===== config.mk =====
export PLATFORM = ihp-sg13g2
export DESIGN_NAME = control_unit
export DESIGN_NICKNAME = d
export VERILOG_FILES = /design/src/rtl/control_unit.sv
export SDC_FILE = /design/constraint.sdc
export NUM_CORES = 1
export LEC_CHECK = 0
export BUFFER_PORTS_ARGS = -buffer_cell sg13g2_buf_2
export CORE_AREA = 30 30 93 96
export CTS_CLUSTER_SIZE = 8
export DETAILED_ROUTE_END_ITERATION = 12
export DIE_AREA = 0 0 123 126
export SLEW_MARGIN = 10
export SYNTH_ARGS = -nofsm -noshare
export SYNTH_HDL_FRONTEND = slang
export SYNTH_SLANG_ARGS = --single-unit

===== constraint.sdc =====
create_clock -name i_CLOCK -period 0.95 [get_ports i_CLOCK]
set_input_delay 0.1425 -clock i_CLOCK [delete_from_list [all_inputs] [get_ports i_CLOCK]]
set_output_delay 0.1425 -clock i_CLOCK [all_outputs]
set_load 0.01 [all_outputs]

===== src/rtl/control_unit.sv =====
// Microcoded T-step sequencer for the 8-bit CPU: decodes step, opcode and flags
// into the bus-control strobes and owns fetch, instruction termination and halt.
module control_unit #(
    parameter int DATA_WIDTH = 8
) (
    input  logic                    i_CLOCK,
    input  logic                    i_CLEAR_N,
    input  logic [DATA_WIDTH/2-1:0] i_OPCODE,
    input  logic                    i_CARRY,
    input  logic                    i_ZERO,
    output logic                    o_PC_INC,
    output logic                    o_PC_WRITE_BUS,
    output logic                    o_PC_LOAD,
    output logic                    o_MAR_READ_BUS,
    output logic                    o_RAM_READ_BUS,
    output logic                    o_RAM_WRITE_BUS,
    output logic                    o_IR_READ_BUS,
    output logic                    o_IR_WRITE_BUS,
    output logic                    o_A_READ_BUS,
    output logic                    o_A_WRITE_BUS,
    output logic                    o_B_READ_BUS,
    output logic                    o_ALU_WRITE_BUS,
    output logic                    o_ALU_SUB,
    output logic                    o_FLAGS_LOAD,
    output logic                    o_OUT_READ_BUS,
    output logic [2:0]              o_STEP,
    output logic                    o_HALTED
);

    typedef enum logic [2:0] {
        T0 = 3'd0,
        T1 = 3'd1,
        T2 = 3'd2,
        T3 = 3'd3,
        T4 = 3'd4
    } step_e;

    typedef struct packed {
        logic pc_inc;
        logic pc_write;
        logic pc_load;
        logic mar_read;
        logic ram_read;
        logic ram_write;
        logic ir_read;
        logic ir_write;
        logic a_read;
        logic a_write;
        logic b_read;
        logic alu_write;
        logic alu_sub;
        logic flags_load;
        logic out_read;
    } ctrl_t;

    localparam logic [3:0] OP_LDA = 4'h1;
    localparam logic [3:0] OP_ADD = 4'h2;
    localparam logic [3:0] OP_SUB = 4'h3;
    localparam logic [3:0] OP_STA = 4'h4;
    localparam logic [3:0] OP_LDI = 4'h5;
    localparam logic [3:0] OP_JMP = 4'h6;
    localparam logic [3:0] OP_JC  = 4'h7;
    localparam logic [3:0] OP_JZ  = 4'h8;
    localparam logic [3:0] OP_OUT = 4'hE;
    localparam logic [3:0] OP_HLT = 4'hF;

    step_e      r_step;
    logic       r_halted;
    step_e      w_step_next;
    logic       w_halted_next;
    ctrl_t      w_ctrl;
    ctrl_t      w_out;
    logic [3:0] w_op;

    // Wider opcode fields carry extra bits above the decoded nibble.
    assign w_op = i_OPCODE[3:0];

    // NOTE: sequential state uses non-blocking assignments so every register
    // samples the pre-edge values of its neighbours.
    always_ff @(posedge i_CLOCK or negedge i_CLEAR_N) begin
        if (!i_CLEAR_N) begin
            r_step   <= T0;
            r_halted <= 1'b0;
        end else begin
            r_step   <= w_step_next;
            r_halted <= w_halted_next;
        end
    end

    // NOTE: every combinational output gets a default before the case
    // statements, so no path leaves a signal unassigned and no latch appears.
    always_comb begin
        w_step_next   = T0;
        w_halted_next = r_halted;
        w_ctrl        = '0;
        if (r_halted) begin
            w_step_next = r_step;
        end else begin
            unique case (r_step)
                T0: begin
                    w_ctrl.pc_write = 1'b1;
                    w_ctrl.mar_read = 1'b1;
                    w_step_next     = T1;
                end
                T1: begin
                    w_ctrl.ram_write = 1'b1;
                    w_ctrl.ir_read   = 1'b1;
                    w_ctrl.pc_inc    = 1'b1;
                    w_step_next      = T2;
                end
                T2: begin
                    case (w_op)
                        OP_LDA, OP_ADD, OP_SUB, OP_STA: begin
                            w_ctrl.ir_write = 1'b1;
                            w_ctrl.mar_read = 1'b1;
                            w_step_next     = T3;
                        end
                        OP_LDI: begin
                            w_ctrl.ir_write = 1'b1;
                            w_ctrl.a_read   = 1'b1;
                        end
                        OP_JMP: begin
                            w_ctrl.ir_write = 1'b1;
                            w_ctrl.pc_load  = 1'b1;
                        end
                        OP_JC: begin
                            w_ctrl.ir_write = i_CARRY;
                            w_ctrl.pc_load  = i_CARRY;
                        end
                        OP_JZ: begin
                            w_ctrl.ir_write = i_ZERO;
                            w_ctrl.pc_load  = i_ZERO;
                        end
                        OP_OUT: begin
                            w_ctrl.a_write  = 1'b1;
                            w_ctrl.out_read = 1'b1;
                        end
                        OP_HLT: begin
                            // Park on T2 so o_STEP reads 2 while halted.
                            w_halted_next = 1'b1;
                            w_step_next   = T2;
                        end
                        default: ;
                    endcase
                end
                T3: begin
                    case (w_op)
                        OP_LDA: begin
                            w_ctrl.ram_write = 1'b1;
                            w_ctrl.a_read    = 1'b1;
                        end
                        OP_ADD, OP_SUB: begin
                            w_ctrl.ram_write = 1'b1;
                            w_ctrl.b_read    = 1'b1;
                            w_step_next      = T4;
                        end
                        OP_STA: begin
                            w_ctrl.a_write  = 1'b1;
                            w_ctrl.ram_read = 1'b1;
                        end
                        default: ;
                    endcase
                end
                T4: begin
                    if (w_op == OP_ADD || w_op == OP_SUB) begin
                        w_ctrl.alu_write  = 1'b1;
                        w_ctrl.a_read     = 1'b1;
                        w_ctrl.flags_load = 1'b1;
                        w_ctrl.alu_sub    = (w_op == OP_SUB);
                    end
                end
                default: ;
            endcase
        end
    end

    // NOTE: strobes are gated by the reset pin itself so they drop the moment
    // reset asserts, not at the next clock edge.
    assign w_out = i_CLEAR_N ? w_ctrl : '0;

    assign o_PC_INC        = w_out.pc_inc;
    assign o_PC_WRITE_BUS  = w_out.pc_write;
    assign o_PC_LOAD       = w_out.pc_load;
    assign o_MAR_READ_BUS  = w_out.mar_read;
    assign o_RAM_READ_BUS  = w_out.ram_read;
    assign o_RAM_WRITE_BUS = w_out.ram_write;
    assign o_IR_READ_BUS   = w_out.ir_read;
    assign o_IR_WRITE_BUS  = w_out.ir_write;
    assign o_A_READ_BUS    = w_out.a_read;
    assign o_A_WRITE_BUS   = w_out.a_write;
    assign o_B_READ_BUS    = w_out.b_read;
    assign o_ALU_WRITE_BUS = w_out.alu_write;
    assign o_ALU_SUB       = w_out.alu_sub;
    assign o_FLAGS_LOAD    = w_out.flags_load;
    assign o_OUT_READ_BUS  = w_out.out_read;
    assign o_STEP          = r_step;
    assign o_HALTED        = r_halted;

endmodule


===== ihp-sg13g2_excerpts/config.mk =====
# Excerpt of ihp-sg13g2/config.mk
# The design's config.mk overrides what is set with ?=.
export DONT_USE_CELLS += \
sg13g2_lgcp_1 \
sg13g2_sighold \
sg13g2_slgcp_1 \
sg13g2_dfrbp_2
export IO_PLACER_V ?= Metal2
export IO_PLACER_H ?= Metal3
export CORE_MARGIN ?= 17.5
export PLACE_DENSITY ?= 0.65
export MIN_ROUTING_LAYER    ?= Metal2
export MAX_ROUTING_LAYER    ?= Metal5

===== ihp-sg13g2_excerpts/tech.lef =====
# Excerpt of ihp-sg13g2/lef/sg13g2_tech.lef
LAYER Metal1
  TYPE ROUTING ;
  DIRECTION HORIZONTAL ;
  PITCH 0.42 ;
  WIDTH 0.16 ;
END Metal1
LAYER Metal2
  TYPE ROUTING ;
  DIRECTION VERTICAL ;
  PITCH 0.48 ;
  WIDTH 0.20 ;
END Metal2
LAYER Metal3
  TYPE ROUTING ;
  DIRECTION HORIZONTAL ;
  PITCH 0.42 ;
  WIDTH 0.20 ;
END Metal3
LAYER Metal4
  TYPE ROUTING ;
  DIRECTION VERTICAL ;
  PITCH 0.48 ;
  WIDTH 0.20 ;
END Metal4
LAYER Metal5
  TYPE ROUTING ;
  DIRECTION HORIZONTAL ;
  PITCH 0.42 ;
  WIDTH 0.20 ;
END Metal5
# Excerpt of ihp-sg13g2/lef/sg13g2_stdcell.lef
SITE CoreSite
  CLASS CORE ;
  SIZE 0.48 BY 3.78 ;
END CoreSite

===== ihp-sg13g2_excerpts/setRC.tcl =====
# Excerpt of ihp-sg13g2/setRC.tcl
# kohm/um and pF/um, for estimates until the routed wires are extracted.
set_layer_rc -layer Metal2 -resistance 2.53519E-03 -capacitance 1.69121E-04
set_layer_rc -layer Metal3 -resistance 1.54329E-03 -capacitance 1.82832E-04
set_layer_rc -layer Metal4 -resistance 6.31424E-04 -capacitance 1.66454E-04
set_layer_rc -layer Metal5 -resistance 6.84051E-04 -capacitance 8.57431E-05
set_wire_rc -signal -resistance 2.07259E-03 -capacitance 1.73072E-04
set_wire_rc -clock -resistance 2.48603E-03 -capacitance 1.44812E-04

===== ihp-sg13g2_excerpts/cells.lib =====
/* An excerpt, not the whole library; the values are those that the flow read. It holds, for a
   selection of cell families, the type with the most total area after synthesis of the first run.
   Some cells of the worst setup path after layout of the first run are included. Delay tables are
   given for some arcs of that path, cut to the rows and columns near its slews and loads.
   Everything else is left out. */
/* ihp-sg13g2/lib/sg13g2_stdcell_typ_1p20V_25C.lib */
library (sg13g2_stdcell_typ_1p20V_25C) {
  delay_model : table_lookup;
  capacitive_load_unit (1,pf);
  leakage_power_unit : "1pW";
  time_unit : "1ns";
  voltage_unit : "1V";
  nom_temperature : 25;
  nom_voltage : 1.2;
  operating_conditions (sg13g2_stdcell_typ_1p20V_25C) {
    process : 1;
    temperature : 25;
    voltage : 1.2;
  }
  lu_table_template (TIMING_DELAY_7x7ds1) {
    variable_1 : input_net_transition;
    variable_2 : total_output_net_capacitance;
  }
  cell (sg13g2_a21oi_1) {
    area : 9.072;
    cell_leakage_power : 114.477;
    pin (Y) {
      direction : "output";
      function : "!((A1*A2)+B1)";
    }
    pin (A1) {
      direction : "input";
      capacitance : 0.00301392;
    }
    pin (A2) {
      direction : "input";
      capacitance : 0.00304949;
    }
    pin (B1) {
      direction : "input";
      capacitance : 0.00287829;
    }
  }
  cell (sg13g2_buf_2) {
    area : 9.072;
    pin (X) {
      direction : "output";
      function : "A";
      timing () {
        related_pin : "A";
        timing_sense : positive_unate;
        timing_type : combinational;
        cell_rise (TIMING_DELAY_7x7ds1) {
          index_1 ("0.0186, 0.0966");
          index_2 ("0.001, 0.0468");
          values ( \
            "0.0560683, 0.126202", \
            "0.0935084, 0.164723" \
          );
        }
      }
    }
    pin (A) {
      direction : "input";
      capacitance : 0.00261926;
    }
  }
  cell (sg13g2_dfrbpq_1) {
    area : 48.9888;
    cell_leakage_power : 510.516;
    pin (Q) {
      direction : "output";
      function : "IQ";
    }
    pin (CLK) {
      direction : "input";
      capacitance : 0.00276968;
    }
    pin (D) {
      direction : "input";
      capacitance : 0.00141962;
    }
    pin (RESET_B) {
      direction : "input";
      capacitance : 0.00508666;
    }
    ff (IQ,IQN) {
      clear : "RESET_B'";
      clocked_on : "CLK";
      next_state : "D";
    }
  }
  cell (sg13g2_dfrbpq_2) {
    area : 50.8032;
    pin (Q) {
      direction : "output";
      function : "IQ";
      timing () {
        related_pin : "CLK";
        timing_sense : non_unate;
        timing_type : rising_edge;
        cell_rise (TIMING_DELAY_7x7ds1) {
          index_1 ("0.0186, 0.0966, 0.174");
          index_2 ("0.001, 0.0468");
          values ( \
            "0.167479, 0.239245", \
            "0.205028, 0.276785", \
            "0.230715, 0.302456" \
          );
        }
      }
    }
    pin (CLK) {
      direction : "input";
      capacitance : 0.00277906;
    }
    pin (D) {
      direction : "input";
      capacitance : 0.00142328;
    }
    pin (RESET_B) {
      direction : "input";
      capacitance : 0.00513072;
    }
    ff (IQ,IQN) {
      clear : "RESET_B'";
      clocked_on : "CLK";
      next_state : "D";
    }
  }
  cell (sg13g2_inv_8) {
    area : 18.144;
    pin (Y) {
      direction : "output";
      function : "!(A)";
      timing () {
        related_pin : "A";
        timing_sense : negative_unate;
        timing_type : combinational;
        cell_fall (TIMING_DELAY_7x7ds1) {
          index_1 ("0.0186, 0.0966");
          index_2 ("0.001, 0.1872");
          values ( \
            "0.0159371, 0.0723144", \
            "0.0310848, 0.117886" \
          );
        }
      }
    }
    pin (A) {
      direction : "input";
      capacitance : 0.0224507;
    }
  }
  cell (sg13g2_nand3_1) {
    area : 9.072;
    pin (Y) {
      direction : "output";
      function : "!(A*B*C)";
      timing () {
        related_pin : "A";
        timing_sense : negative_unate;
        timing_type : combinational;
        cell_fall (TIMING_DELAY_7x7ds1) {
          index_1 ("0.0186, 0.0966");
          index_2 ("0.001, 0.0234");
          values ( \
            "0.0439296, 0.180243", \
            "0.0694206, 0.217081" \
          );
        }
      }
    }
    pin (A) {
      direction : "input";
      capacitance : 0.00287977;
    }
    pin (B) {
      direction : "input";
      capacitance : 0.00300949;
    }
    pin (C) {
      direction : "input";
      capacitance : 0.00297917;
    }
  }
  cell (sg13g2_nor2_2) {
    area : 10.8864;
    pin (Y) {
      direction : "output";
      function : "!(A+B)";
      timing () {
        related_pin : "B";
        timing_sense : negative_unate;
        timing_type : combinational;
        cell_rise (TIMING_DELAY_7x7ds1) {
          index_1 ("0.0186, 0.0966");
          index_2 ("0.001, 0.0234");
          values ( \
            "0.0310609, 0.0993172", \
            "0.0515849, 0.133242" \
          );
        }
      }
    }
    pin (A) {
      direction : "input";
      capacitance : 0.00580332;
    }
    pin (B) {
      direction : "input";
      capacitance : 0.00560432;
    }
  }
  cell (sg13g2_nor3_2) {
    area : 16.3296;
    pin (Y) {
      direction : "output";
      function : "!(A+B+C)";
      timing () {
        related_pin : "C";
        timing_sense : negative_unate;
        timing_type : combinational;
        cell_rise (TIMING_DELAY_7x7ds1) {
          index_1 ("0.0186, 0.0966");
          index_2 ("0.001, 0.0468, 0.078");
          values ( \
            "0.0462979, 0.253526, 0.390759", \
            "0.0695274, 0.282839, 0.420789" \
          );
        }
      }
    }
    pin (A) {
      direction : "input";
      capacitance : 0.00575969;
    }
    pin (B) {
      direction : "input";
      capacitance : 0.0057518;
    }
    pin (C) {
      direction : "input";
      capacitance : 0.00557185;
    }
  }
  cell (sg13g2_nor4_1) {
    area : 10.8864;
    cell_leakage_power : 99.7618;
    pin (Y) {
      direction : "output";
      function : "!(A+B+C+D)";
    }
    pin (A) {
      direction : "input";
      capacitance : 0.00298675;
    }
    pin (B) {
      direction : "input";
      capacitance : 0.003003;
    }
    pin (C) {
      direction : "input";
      capacitance : 0.00297233;
    }
    pin (D) {
      direction : "input";
      capacitance : 0.00283259;
    }
  }
  cell (sg13g2_o21ai_1) {
    area : 9.072;
    cell_leakage_power : 126.64;
    pin (Y) {
      direction : "output";
      function : "!((A1+A2)*B1)";
    }
    pin (A1) {
      direction : "input";
      capacitance : 0.00337155;
    }
    pin (A2) {
      direction : "input";
      capacitance : 0.0033406;
    }
    pin (B1) {
      direction : "input";
      capacitance : 0.00320963;
    }
  }
}

# ---- After elaboration in Yosys (flattened, before gate mapping)
# Index checks and enable logic that the tools add are counted.
# Widths: inputs -> output; s select.
dict set report totals {
  latchBits 0
  input_bits 8
  output_inout_bits 19
  word_cells 53
  romBits 0
  ramBits 0
  register_bits 4
  n_memories 0
}
dict set report classes {
  n_addsub 0
  magnitude_cmp 0
  mul 0
  n_eq_ne 14
  mux 31
  div 0
  n_shift 0
  reduce_logical 6
  bitwise 0
}
# op count
set op_table {}
lappend op_table {{$mux 15} 2}
lappend op_table {{$mux 1} 18}
lappend op_table {{$eq 4x3->1 const B} 4}
lappend op_table {{$eq 4x4->1 const B} 3}
lappend op_table {{$pmux 3 s4} 1}
lappend op_table {{$mux 3} 3}
lappend op_table {{$pmux 1 s3} 3}
lappend op_table {{$eq 4x2->1 const B} 2}
lappend op_table {{$eq 3x2->1 const B} 2}
lappend op_table {{$pmux 1 s2} 3}
lappend op_table {{$reduce_or 6->1} 1}
lappend op_table {{$eq 4x1->1 const B} 1}
lappend op_table {{$pmux 2 s2} 1}
lappend op_table {{$reduce_or 4->1} 1}
lappend op_table {{$eq 3x1->1 const B} 1}
lappend op_table {{$eq 3x3->1 const B} 1}
lappend op_table {{$logic_not 3->1} 1}
lappend op_table {{$reduce_or 3->1} 1}
lappend op_table {{$reduce_or 2->1} 1}
lappend op_table {{$logic_or 1x1->1} 1}

# ---- Depth between registers and ports, before layout
# Gate-level depths: netlist of the first run.
dict set report logic_depth {
  word_depth 6
  depth_mapped 5
  depth_no_buf 4
}

# ---- Worst setup path after synthesis of the first run
# No wires, ideal clock.
dict set report synth_timing {
  path_type {register to output}
  start {register r_step[0], in the netlist o_STEP[0]}
  end {output port o_PC_INC}
  t_arrival_ns 0.795
  stages_incl_launch_ff 5
  path_buffers 2
  required_time_ns 0.808
  path_slack_ns 0.012
  cell_sequence {dfrbpq_1 -> buf_1 -> nand2_1 -> nor3_1 -> buf_1}
}
dict set report synth_via {
  elab_chain_len 4
}
# item line
set synth_rtl {}
lappend synth_rtl {{start, declared} 67} ;# step_e r_step;
lappend synth_rtl {{start signal, assigned} 85} ;# r_step <= w_step_next;
lappend synth_rtl {{$eq 3x1->1} 99} ;# unique case (r_step)
lappend synth_rtl {{$mux 1} 99}
lappend synth_rtl {{$mux 15} 96} ;# if (r_halted) begin
lappend synth_rtl {{$mux 15} 179} ;# assign w_out = i_CLEAR_N ? w_ctrl : '0;
lappend synth_rtl {{end, declared} 11} ;# output logic o_PC_INC,
# No other way between the ends.

# ---- Worst setup path in the final report of the first run
dict set report layout_timing {
  start {register r_step[1], in the netlist o_STEP[1]}
  end {output port o_OUT_READ_BUS}
}
dict set report layout_via {
  elab_chain_len 4
}
# item line
set layout_rtl {}
lappend layout_rtl {{$eq 3x2->1} 99}
lappend layout_rtl {{$mux 1} 99}
lappend layout_rtl {{$mux 15} 96}
lappend layout_rtl {{$mux 15} 179}
lappend layout_rtl {{end, declared} 25} ;# output logic o_OUT_READ_BUS,
# No other way between the ends.

# ---- Use of the excerpt's cells after synthesis of the first run
# cell count area_um2
set synth_cells_by_type {}
lappend synth_cells_by_type {dfrbpq_1 4 196.0}
lappend synth_cells_by_type {a21oi_1 6 54.4}
lappend synth_cells_by_type {nor4_1 5 54.4}
lappend synth_cells_by_type {o21ai_1 6 54.4}
lappend synth_cells_by_type {nand3_1 5 45.4}
lappend synth_cells_by_type {nor2_2 2 21.8}
lappend synth_cells_by_type {inv_8 1 18.1}
lappend synth_cells_by_type {nor3_2 1 16.3}
lappend synth_cells_by_type {buf_2 1 9.1}
lappend synth_cells_by_type {{other types (19)} 43 458.9}
lappend synth_cells_by_type {{all cells} 74 928.9}

# ---- Cell delays on the worst setup path of the routed design of the first run
# Extracted parasitics: loads include the wires, and delays are computed at the effective capacitance, not at the whole load.
dict set report layout_path_start {
  path_type {register to output}
  launch_clk_at_ns 0.1388
}
# cell pins edge_in_out wire_delay_in_ns input_slew_ns fanout load_cap_pF cell_delay_ns t_out_ns
set layout_arcs {}
lappend layout_arcs {dfrbpq_2 {CLK -> Q} {rise -> rise} 0.0000 0.0299 3 0.0350 0.2258 0.3647}
lappend layout_arcs {inv_8 {A -> Y} {rise -> fall} 0.0005 0.0815 2 0.0155 0.0344 0.3996}
lappend layout_arcs {nor2_2 {B -> Y} {fall -> rise} 0.0000 0.0223 3 0.0176 0.0828 0.4825}
lappend layout_arcs {nand3_1 {A -> Y} {rise -> fall} 0.0004 0.0893 2 0.0103 0.1279 0.6107}
lappend layout_arcs {buf_1 {A -> X} {fall -> fall} 0.0000 0.1126 1 0.0079 0.1072 0.7180}
lappend layout_arcs {nor3_2 {C -> Y} {fall -> rise} 0.0001 0.0360 1 0.0054 0.0713 0.7894}
lappend layout_arcs {buf_2 {A -> X} {rise -> rise} 0.0000 0.0842 1 0.0146 0.1085 0.8980}
dict set report layout_capture {
  t_arrival_ns 0.8984
  required_time_ns 0.8075
  path_slack_ns -0.0909
}

==> results of run 1 <==
## metal layers
layer / share of wire [%] / vias to the layer above / global-route usage [%]
Metal5: 0 / - / 0
Metal1: - / 364 / -
Metal2: 53 / 317 / 6.155
Metal4: 1.6 / 0 / 0
Metal3: 45 / 18 / 4.412
## worst max-delay path, cell delays in order, from the launching register on
cell and delay [ps]:
dfrbpq_2 230, inv_8 30, nor2_2 80, nand3_1 130
buf_1 110, nor3_2 70, buf_2 110
## final timing paths
check	start	endpoint	slack, ps	cells after the start
worst min register to register	o_STEP[2]	o_STEP[0]	410	3
min in group i_CLOCK	i_OPCODE[0]	o_HALTED	310	4
max in group asynchronous	i_CLEAR_N	o_HALTED	630	2
worst max-delay path	o_STEP[1]	o_OUT_READ_BUS	-90	6
worst min-delay path	i_CLEAR_N	o_STEP[1]	300	2
worst max register to register	o_STEP[2]	o_HALTED	50	6
## logic make-up (layout without fill, tap and decap cells)
logic type | Yosys count | after routing | share of synthesized area, %
flops | 4 | 4 | 21.10
buf+inv | 12 | 63 | 16.60
xor+xnor | 1 | 1 | 1.563
compound gates | 16 | 16 | 16.79
simple gates | 41 | 41 | 43.95
## registers in the layout, summed over array words and instances, names as in the netlist
register	cells
o_STEP	3
o_HALTED	1
## layout make-up
type | count | area, sq um | share of cell area (%)
timing repair buffer | 55 | 529.8 | 35.96
clock buffer | 3 | 27.22 | 1.847
sequential | 4 | 201.4 | 13.67
multi-input combinational | 58 | 675.0 | 45.81
inverter | 5 | 39.92 | 2.709
## stage by stage
| stage | hold slack (ps) | total power, W |
|---|---|---|
| 4_1_cts | 295.0 | 0.001111 |
| 2_1_floorplan | 239.5 | 0.0006811 |
| 6_report | 300.1 | 0.001227 |
| 3_3_place_gp | 422.1 | 0.0009056 |
| 3_5_place_dp | 416.2 | 0.0009177 |
| 5_1_grt | 301.9 | 0.001304 |
## placed cells by master (no fill, tap or decap), types with 3 or more instances in the layout
| cell | Yosys | final |
|---|---|---|
| buf_1 | 3 | 21 |
| buf_8 | 1 | 4 |
| dfrbpq_2 | 0 | 3 |
| a22oi_1 | 3 | 3 |
| o21ai_1 | 6 | 6 |
| nand3_1 | 5 | 5 |
| nor2_1 | 4 | 3 |
| nand2_1 | 7 | 5 |
| a21oi_1 | 6 | 4 |
| buf_2 | 1 | 31 |
| nor2_2 | 2 | 3 |
| nand2_2 | 1 | 3 |
| a21oi_2 | 1 | 3 |
| nor4_2 | 2 | 6 |
| nor3_2 | 1 | 4 |
| inv_1 | 4 | 4 |
## report_power, final
part	switching, W	total [W]	internal, W
Combinational	0.000393	0.000747	0.000353
Clock	0.0000429	0.000105	0.0000615
Sequential	0.0000480	0.000375	0.000327
## timing repair
item,in CTS,in global routing
gates resized for setup,15,12
pin swaps,6,5
setup buffers,2,6
endpoints found under the setup margin,13,15
==> results.ini, run 1 <==
[status]
status=complete, but fails checks
violations=setup timing

[place]
post_dp_cell_area_sq_mm=0.001214
gp_congestion=0.5164
dpl.cell_count=114
dpl.hpwl_mm=2.466
dp_slack_ps=13.33
port_buffers=26

[worst_setup_path]
cp-end-kind=output pin
crit_arrival_ps=900
cp-start-kind=flip-flop
critPathKind=flip-flop to output pin
critical_path.max_fanout=3
cp_data_required_time_ps=810

[detailed_routing]
routed-wl-metal4_microns=49
drc_errors=0
drtPass1Iterations=4
wl_per_cell_microns=25.03
antenna_left=0
viasPerCell=5.592
wl_mm=3.129
routed-via-count=699
metal3_length_mm=1.414
drt_iter0_markers=22
routedLengthmetal2_mm=1.665

[run]
maxCapViolations=0

[synth]
yosys-top-cells-area=dfrbpq_1, nor4_1, a21oi_1, o21ai_1, nand2_1
syn-instance-count=74
yosysTopAreaCell=dfrbpq_1
synth_commonest_cells=nand2_1, a21oi_1, o21ai_1
netlist_area_sq_um=929.0
synth_most_common_cell=nand2_1
ys_seq_elements=4
avgSynthCellArea_sq_um=12.55
ys_seq_area_share_pct=21.10
yosysWarningCount=1
yosys.area.top_type_share_pct=21.10
synth_cell_types=28
synth_fp_nets=82
yosys_most_used_dff=dfrbpq_1

[timing]
skew_ps=1.628
rsz0062_at_grt=true
relSlewSlack_pct=93.57
fin_tns_setup_ps=-391.2
period_needed_ps=1041
drv_fanout=0
worst_slew_pin_slew_ps=161.1
fmax_mhz=960.7
worst_slack_ps=-90.88
finalMaxSlewViolations=0
setup_viol=9
finalHoldViolations=0
post-route-period-util_pct=109.6

[layout]
num_antenna_cells=0
fill_cells=285
finalInstanceArea_sq_mm=0.001473
drive_gt1_share_pct=50.40
fin_cells=125
finalNetCount=135
utilization_pct=36.74
syn_to_final_growth_pct=58.59

[clock_network]
clockBufferDepth=2
cts_buffers=3
root_buffer=buf_2
clk_latency_ps=140
cts_tree=done
clock-sinks=4
holdBufCountCts=0
htreeDepth=1
clk_pin_slew_ps=30

[grt]
grt_use_total_pct=2.590
grt_pass1_wl_mm=4.413
grt_pass1_vias=684
antenna_found_initial=0
grt_overflow=0
grt_max_degree=9

[pwr]
ir_drop_uv=7055
power_leakage_nw=163.7
power_density_mw_per_mm2=832.5

[floorplanning]
die-area_sq_mm=0.01550
boundaryPins=27
die_x_microns=123
initial_core_util_pct=23.17
row_count=17
tap_cells=0
coreArea_sq_mm=0.004010
die_height_microns=126

[hold_path]
hp-class=input port to async pin

Note: power is estimated with default switching activity, not from simulation.
==> inputs of run 2 (changes only) <==
ABC_AREA = 1   (was not set)
CAP_MARGIN = 20   (was not set)
==> results.ini, run 2 <==
[detailed_routing]
viasPerCell=4.914  ; -12%
wl_mm=2.649  ; -15%
drt_iter0_markers=37  ; +68%
drtPass1Iterations=4  ; unchanged
wl_per_cell_microns=22.84  ; -8.8%
drc_errors=0  ; unchanged
antenna_left=0  ; unchanged
routed-via-count=570  ; -18%

[timing]
setup_viol=11  ; +2
finalHoldViolations=0  ; unchanged
finalMaxSlewViolations=0  ; unchanged
drv_fanout=0  ; unchanged
post-route-period-util_pct=105.6  ; -3.9 points
worst_slack_ps=-53.47  ; +37.41 ps
period_needed_ps=1003  ; -37.41 ps
fmax_mhz=996.5  ; +3.7%
skew_ps=0.8952  ; -0.7324 ps
hold_slack_ps=294.8  ; -5.244 ps
relSlewSlack_pct=93.23  ; -0.35 points
worst_slew_pin_slew_ps=169.8  ; +8.676 ps
rsz0062_at_grt=true

[floorplanning]
coreArea_sq_mm=0.004010  ; unchanged
boundaryPins=27  ; unchanged
initial_core_util_pct=20.72  ; -2.4 points
tap_cells=0  ; unchanged
die-area_sq_mm=0.01550  ; unchanged
die_x_microns=123  ; unchanged
die_height_microns=126  ; unchanged
row_count=17  ; unchanged

[layout]
num_antenna_cells=0  ; unchanged
drive_gt1_share_pct=56.90  ; +6.5 points
syn_to_final_growth_pct=53.06
largest_reg_flops=3  ; unchanged
finalNetCount=126  ; -6.7%
mostFrequentLayoutCells=buf_2, buf_1, nand2_1
utilization_pct=31.72  ; -5.0 points
layout_commonest_cell=buf_2

[synth]
ys_seq_elements=4  ; unchanged
yosys-top-cells-area=dfrbpq_1, nand2_1, nand2_2, nand3_1, nor2_1
netlist_area_sq_um=831.0  ; -11%
ys_seq_area_share_pct=23.58  ; +2.5 points
synth_cell_types=21  ; -25%
synth_commonest_cells=nand2_1, nand2_2, nand3_1, nor2_1
syn-instance-count=74  ; unchanged
synth_most_common_cell=nand2_1
yosys.area.top_type_share_pct=23.58  ; +2.5 points
yosys_most_used_dff=dfrbpq_1
yosysTopAreaCell=dfrbpq_1
avgSynthCellArea_sq_um=11.23  ; -11%
synth_fp_nets=82  ; unchanged
yosysWarningCount=1  ; unchanged

[hold_path]
hp-class=input port to flip-flop
worstHoldStart=i_OPCODE[1]
min_path_cells=4
hold_end=o_HALTED

[run]
maxCapViolations=0  ; unchanged

[place]
dp_slack_ps=31.75  ; +18.42 ps
port_buffers=26  ; unchanged
gp_congestion=0.5347  ; +3.5%
dpl.hpwl_mm=2.213  ; -10%

[grt]
grt_max_degree=7  ; -2
grt_use_total_pct=2.274  ; -0.32 points
grt_overflow=0  ; unchanged
grt_pass1_wl_mm=3.722  ; -16%
grt_pass1_vias=535  ; -22%
antenna_found_initial=0  ; unchanged

[worst_setup_path]
cp_data_required_time_ps=810  ; about the same
rrSetupSlack_ps=80  ; +30 ps
cp-start-kind=flip-flop
critPathKind=flip-flop to output pin
r2r-end=o_STEP[1]
critical_path.max_fanout=4  ; +1
crit_arrival_ps=860  ; -40 ps
r2r-start=o_STEP[1]
cp-end-kind=output pin
r2r_cells=8  ; +2

[clock_network]
cts_tree=done
clk_latency_ps=130  ; about the same
holdBufCountCts=0  ; unchanged
htreeDepth=1  ; unchanged
clk_pin_slew_ps=30  ; about the same
root_buffer=buf_2
clockBufferDepth=2  ; unchanged
clock-sinks=4  ; unchanged
cts_buffers=3  ; unchanged

[pwr]
ir_drop_uv=613.1  ; -91%
power_density_mw_per_mm2=278.9  ; -66%
power_leakage_nw=176.9  ; +8.0%

[status]
violations=setup timing
status=complete, but fails checks

==> run 2: cell types whose count changed after synthesis, moves of 3 or more <==
cell,delta
a21oi_1,-5
a22oi_1,-3
inv_2,+5
nand2_1,+5
nand2_2,+6
nand3b_1,+3
nor3_1,-3
nor4_1,-5
==> run 2: worst max-delay path: stages (launching register included) <==
cell      delay [ps]
dfrbpq_2         210
inv_4             30
nor3_2           120
and2_2           160
nand2_2           70
nand2_1           40
buf_2             80
==> run 2: timing repair <==
action,in CTS,in global routing
setup buffers,6,5
resized for setup,6,10
setup endpoints to repair,10,17
hold endpoints to repair,0,0
pin swaps,5,4
==> run 2: metal layers <==
| layer | part of all wire (%) | routed length [microns] | GRT usage, % |
|---|---|---|---|
| Metal5 | 0 | 0 | 0 |
| Metal4 | 1.4 | 36 | 0 |
| Metal3 | 39 | 1037 | 3.377 |
| Metal2 | 59 | 1575 | 6.065 |
==> run 2: cells by family after synthesis <==
group                  synth area share [%]
AND/OR/NAND/NOR                       56.77
flip-flops                            23.58
AO/OA/AOI/OAI                         5.459
buffers and inverters                 14.19
==> run 2: area by class of cell <==
type | instances | area (sq um)
Clock buffer | 3 | 27.22
Multi-Input combinational cell | 55 | 540.7
Timing Repair Buffer | 41 | 393.7
Sequential cell | 4 | 203.2
Inverter | 13 | 107.1
Fill cell | 290 | 2738
==> run 2: worst max-delay path by stage <==
stage / start / endpoint / slack, ps
6_report: o_STEP[1] / o_IR_WRITE_BUS / -50
3_3_place_gp: o_STEP[1] / o_A_READ_BUS / 40
5_1_grt: o_STEP[2] / o_A_WRITE_BUS / -110
3_5_place_dp: o_STEP[1] / o_A_READ_BUS / 30
2_1_floorplan: o_HALTED / o_FLAGS_LOAD / 110
4_1_cts: o_STEP[1] / o_IR_WRITE_BUS / -70
==> run 2: stage by stage <==
stage	setup TNS [ps]	std cells	area, sq um	power, W
after floorplan	0	74	831.0	0.0002301
after global placement	0	103	1089	0.0002517
after detailed placement	0	103	1089	0.0002520
final	-280.2	116	1272	0.0003547
after global routing	-1236	116	1272	0.0003700
after CTS	-523.0	112	1183	0.0003566
==> run 2: power breakdown <==
part           total (W)  internal (W)  switching (W)
Clock           0.000102     0.0000615      0.0000402
Combinational  0.0000422     0.0000174      0.0000247
Sequential      0.000211      0.000211              0
Total           0.000355      0.000290      0.0000649
==> inputs of run 3 (changes only) <==
ABC_AREA = not set   (was 1)
CAP_MARGIN = not set   (was 20)
CORE_AREA = 20 20 83 86   (was 30 30 93 96)
DIE_AREA = 0 0 103 106   (was 0 0 123 126)
==> results.ini, run 3 (synthesized netlist as in run 1, its figures left out) <==
[timing]
hold_slack_ps=317.5  ; +22.63 ps
fmax_mhz=1016  ; +2.0%
drv_fanout=0  ; unchanged
period_needed_ps=984.1  ; -19.33 ps
worst_slack_ps=-34.14  ; +19.33 ps
setup_viol=10  ; -1
finalHoldViolations=0  ; unchanged
worst_slew_pin_slew_ps=182.2  ; +12.35 ps
post-route-period-util_pct=103.6  ; -2.0 points
rsz0062_at_grt=true
finalMaxSlewViolations=0  ; unchanged
skew_ps=1.110  ; +0.2144 ps
relSlewSlack_pct=92.74  ; -0.49 points

[worst_setup_path]
cpPeakStageDelay_ps=220  ; about the same
r2r_cells=4  ; -4
cp-end-kind=output pin
startpoint=o_STEP[1]
crit_arrival_ps=840  ; -20 ps
cp-start-kind=flip-flop
worstPathCellList=inv_8 -> nor2_2 -> nand3_1 -> nor4_2 -> buf_2
critPathSlowestCell=dfrbpq_2
worstSetupEndpoint=o_RAM_READ_BUS
cp_data_required_time_ps=810  ; about the same
critPathKind=flip-flop to output pin
critical_path.max_fanout=4  ; unchanged
rrSetupSlack_ps=130  ; +50 ps
r2r-start=o_STEP[1]
r2r-end=o_HALTED

[pwr]
ir_drop_uv=1968  ; +220%
power_leakage_nw=153.4  ; -13%
finalPower_w=0.001114  ; +210%
power_density_mw_per_mm2=819.6  ; +190%

[floorplanning]
die_height_microns=106  ; -16%
boundaryPins=27  ; unchanged
tap_cells=0  ; unchanged
die-area_sq_mm=0.01092  ; -30%
initial_core_util_pct=24.62  ; +3.9 points
coreArea_sq_mm=0.003774  ; -5.9%
die_x_microns=103  ; -16%
row_count=16  ; -1

[place]
dpl.hpwl_mm=2.238  ; +1.1%
port_buffers=26  ; unchanged
gp_congestion=0.5268  ; -1.5%

[grt]
grt_pass1_vias=654  ; +22%
grt_overflow=0  ; unchanged
use_metal4_pct=0  ; unchanged
grt_pass1_wl_mm=4.147  ; +11%
grt_use_metal2_pct=9.793  ; +3.7 points
grt_use_total_pct=3.478  ; +1.2 points
antenna_found_initial=0  ; unchanged
use_metal3_pct=4.872  ; +1.5 points
busiest_layer=Metal2
grt_max_degree=9  ; +2

[detailed_routing]
drc_errors=0  ; unchanged
drtPass1Iterations=4  ; unchanged
viasPerCell=5.542  ; +13%
routed-via-count=654  ; +15%
wl_per_cell_microns=23.43  ; +2.6%
wl_mm=2.765  ; +4.4%
antenna_left=0  ; unchanged
drt_iter0_markers=33  ; -11%

[status]
status=complete, but fails checks
violations=setup timing

[layout]
multi_input_area_sq_um=653.2  ; +21%
mostFrequentLayoutCells=buf_2, buf_1, nor3_2, nand2_1, o21ai_1
syn_to_final_growth_pct=46.29
layout_commonest_cell=buf_2
regArea_sq_um=201.4  ; -0.89%
num_antenna_cells=0  ; unchanged
fill_cells=275  ; -5.2%
largest_reg_flops=3  ; unchanged
drive_gt1_share_pct=50.00  ; -6.9 points
finalNetCount=128  ; +1.6%

[clock_network]
htreeDepth=1  ; unchanged
clock-sinks=4  ; unchanged
clockBufferDepth=2  ; unchanged
root_buffer=buf_2
clk_pin_slew_ps=30  ; about the same
clk_latency_ps=140  ; about the same
cts_tree=done
cts_buffers=3  ; unchanged

[run]
maxCapViolations=0  ; unchanged

[hold_path]
hp-class=input port to flip-flop

run 3: changes by cell type in the layout (fill, tap and decap cells not counted), moves of 3 or more:
cell | before | now
nor4_1 | 0 | 3
nand3b_1 | 3 | 0
nor3_2 | 3 | 6
nand2_2 | 8 | 2
nand2_1 | 11 | 6
inv_2 | 7 | 1
nor4_2 | 0 | 4
a21oi_1 | 0 | 5
buf_2 | 29 | 33
a22oi_1 | 0 | 3
buf_1 | 12 | 16
run 3: worst max-delay path, delay by kind of cell (launching register included):
family,cells,cell delay [ps]
AND/OR/NAND/NOR,3,320
flip-flops,1,220
buffers and inverters,2,150
run 3: layer usage:
metal / routed length (microns) / vias to the layer above
Metal1: - / 353
Metal2: 1579 / 291
Metal3: 1152 / 8
Metal4: 23 / 2
Metal5: 9 / -
run 3: per-stage QoR:
| step | util [%] | instance area (sq um) | TNS, ps | setup WS, ps | cells |
|---|---|---|---|---|---|
| 2_1_floorplan | - | 929.0 | 0 | 12.08 | 74 |
| 3_3_place_gp | 31.78 | 1199 | 0 | 32.74 | 111 |
| 3_5_place_dp | 31.78 | 1199 | 0 | 21.37 | 111 |
| 4_1_cts | 34.90 | 1317 | -210.3 | -36.29 | 117 |
| 5_1_grt | 36.01 | 1359 | -1056 | -123.7 | 118 |
| 6_report | 36.01 | 1359 | -164.6 | -34.14 | 118 |
run 3: layout make-up:
cell class | count | area share [%]
Sequential cell | 4 | 14.82
Multi-Input combinational cell | 58 | 48.06
Inverter | 5 | 3.071
Timing Repair Buffer | 48 | 32.04
Clock buffer | 3 | 2.003
run 3: how the worst min path moves through the flow:
stage | start | to | slack, ps | cells after the start
floorplan | i_CLEAR_N | o_HALTED | 240 | 0
global placement | o_STEP[0] | o_STEP[2] | 380 | 2
detailed placement | o_STEP[0] | o_STEP[2] | 400 | 2
CTS | i_OPCODE[0] | o_HALTED | 320 | 4
global route | i_CLEAR_N | o_STEP[1] | 330 | 2
finish | i_OPCODE[0] | o_HALTED | 320 | 4
run 3: where the power goes:
part           internal [W]  switching [W]
combinational      0.000282       0.000330
sequential         0.000328      0.0000719
clock             0.0000615      0.0000409
total              0.000671       0.000443
run 3: repair_timing:
| item | 4_1_cts | 5_1_grt |
|---|---|---|
| pin swaps | 4 | 3 |
| setup buffers | 3 | 1 |
| setup endpoints to repair | 15 | 15 |
| hold buffers | 0 | 0 |
| endpoints found under the hold margin | 0 | 0 |
| gates resized for setup | 13 | 7 |
| cloned | 0 | 0 |
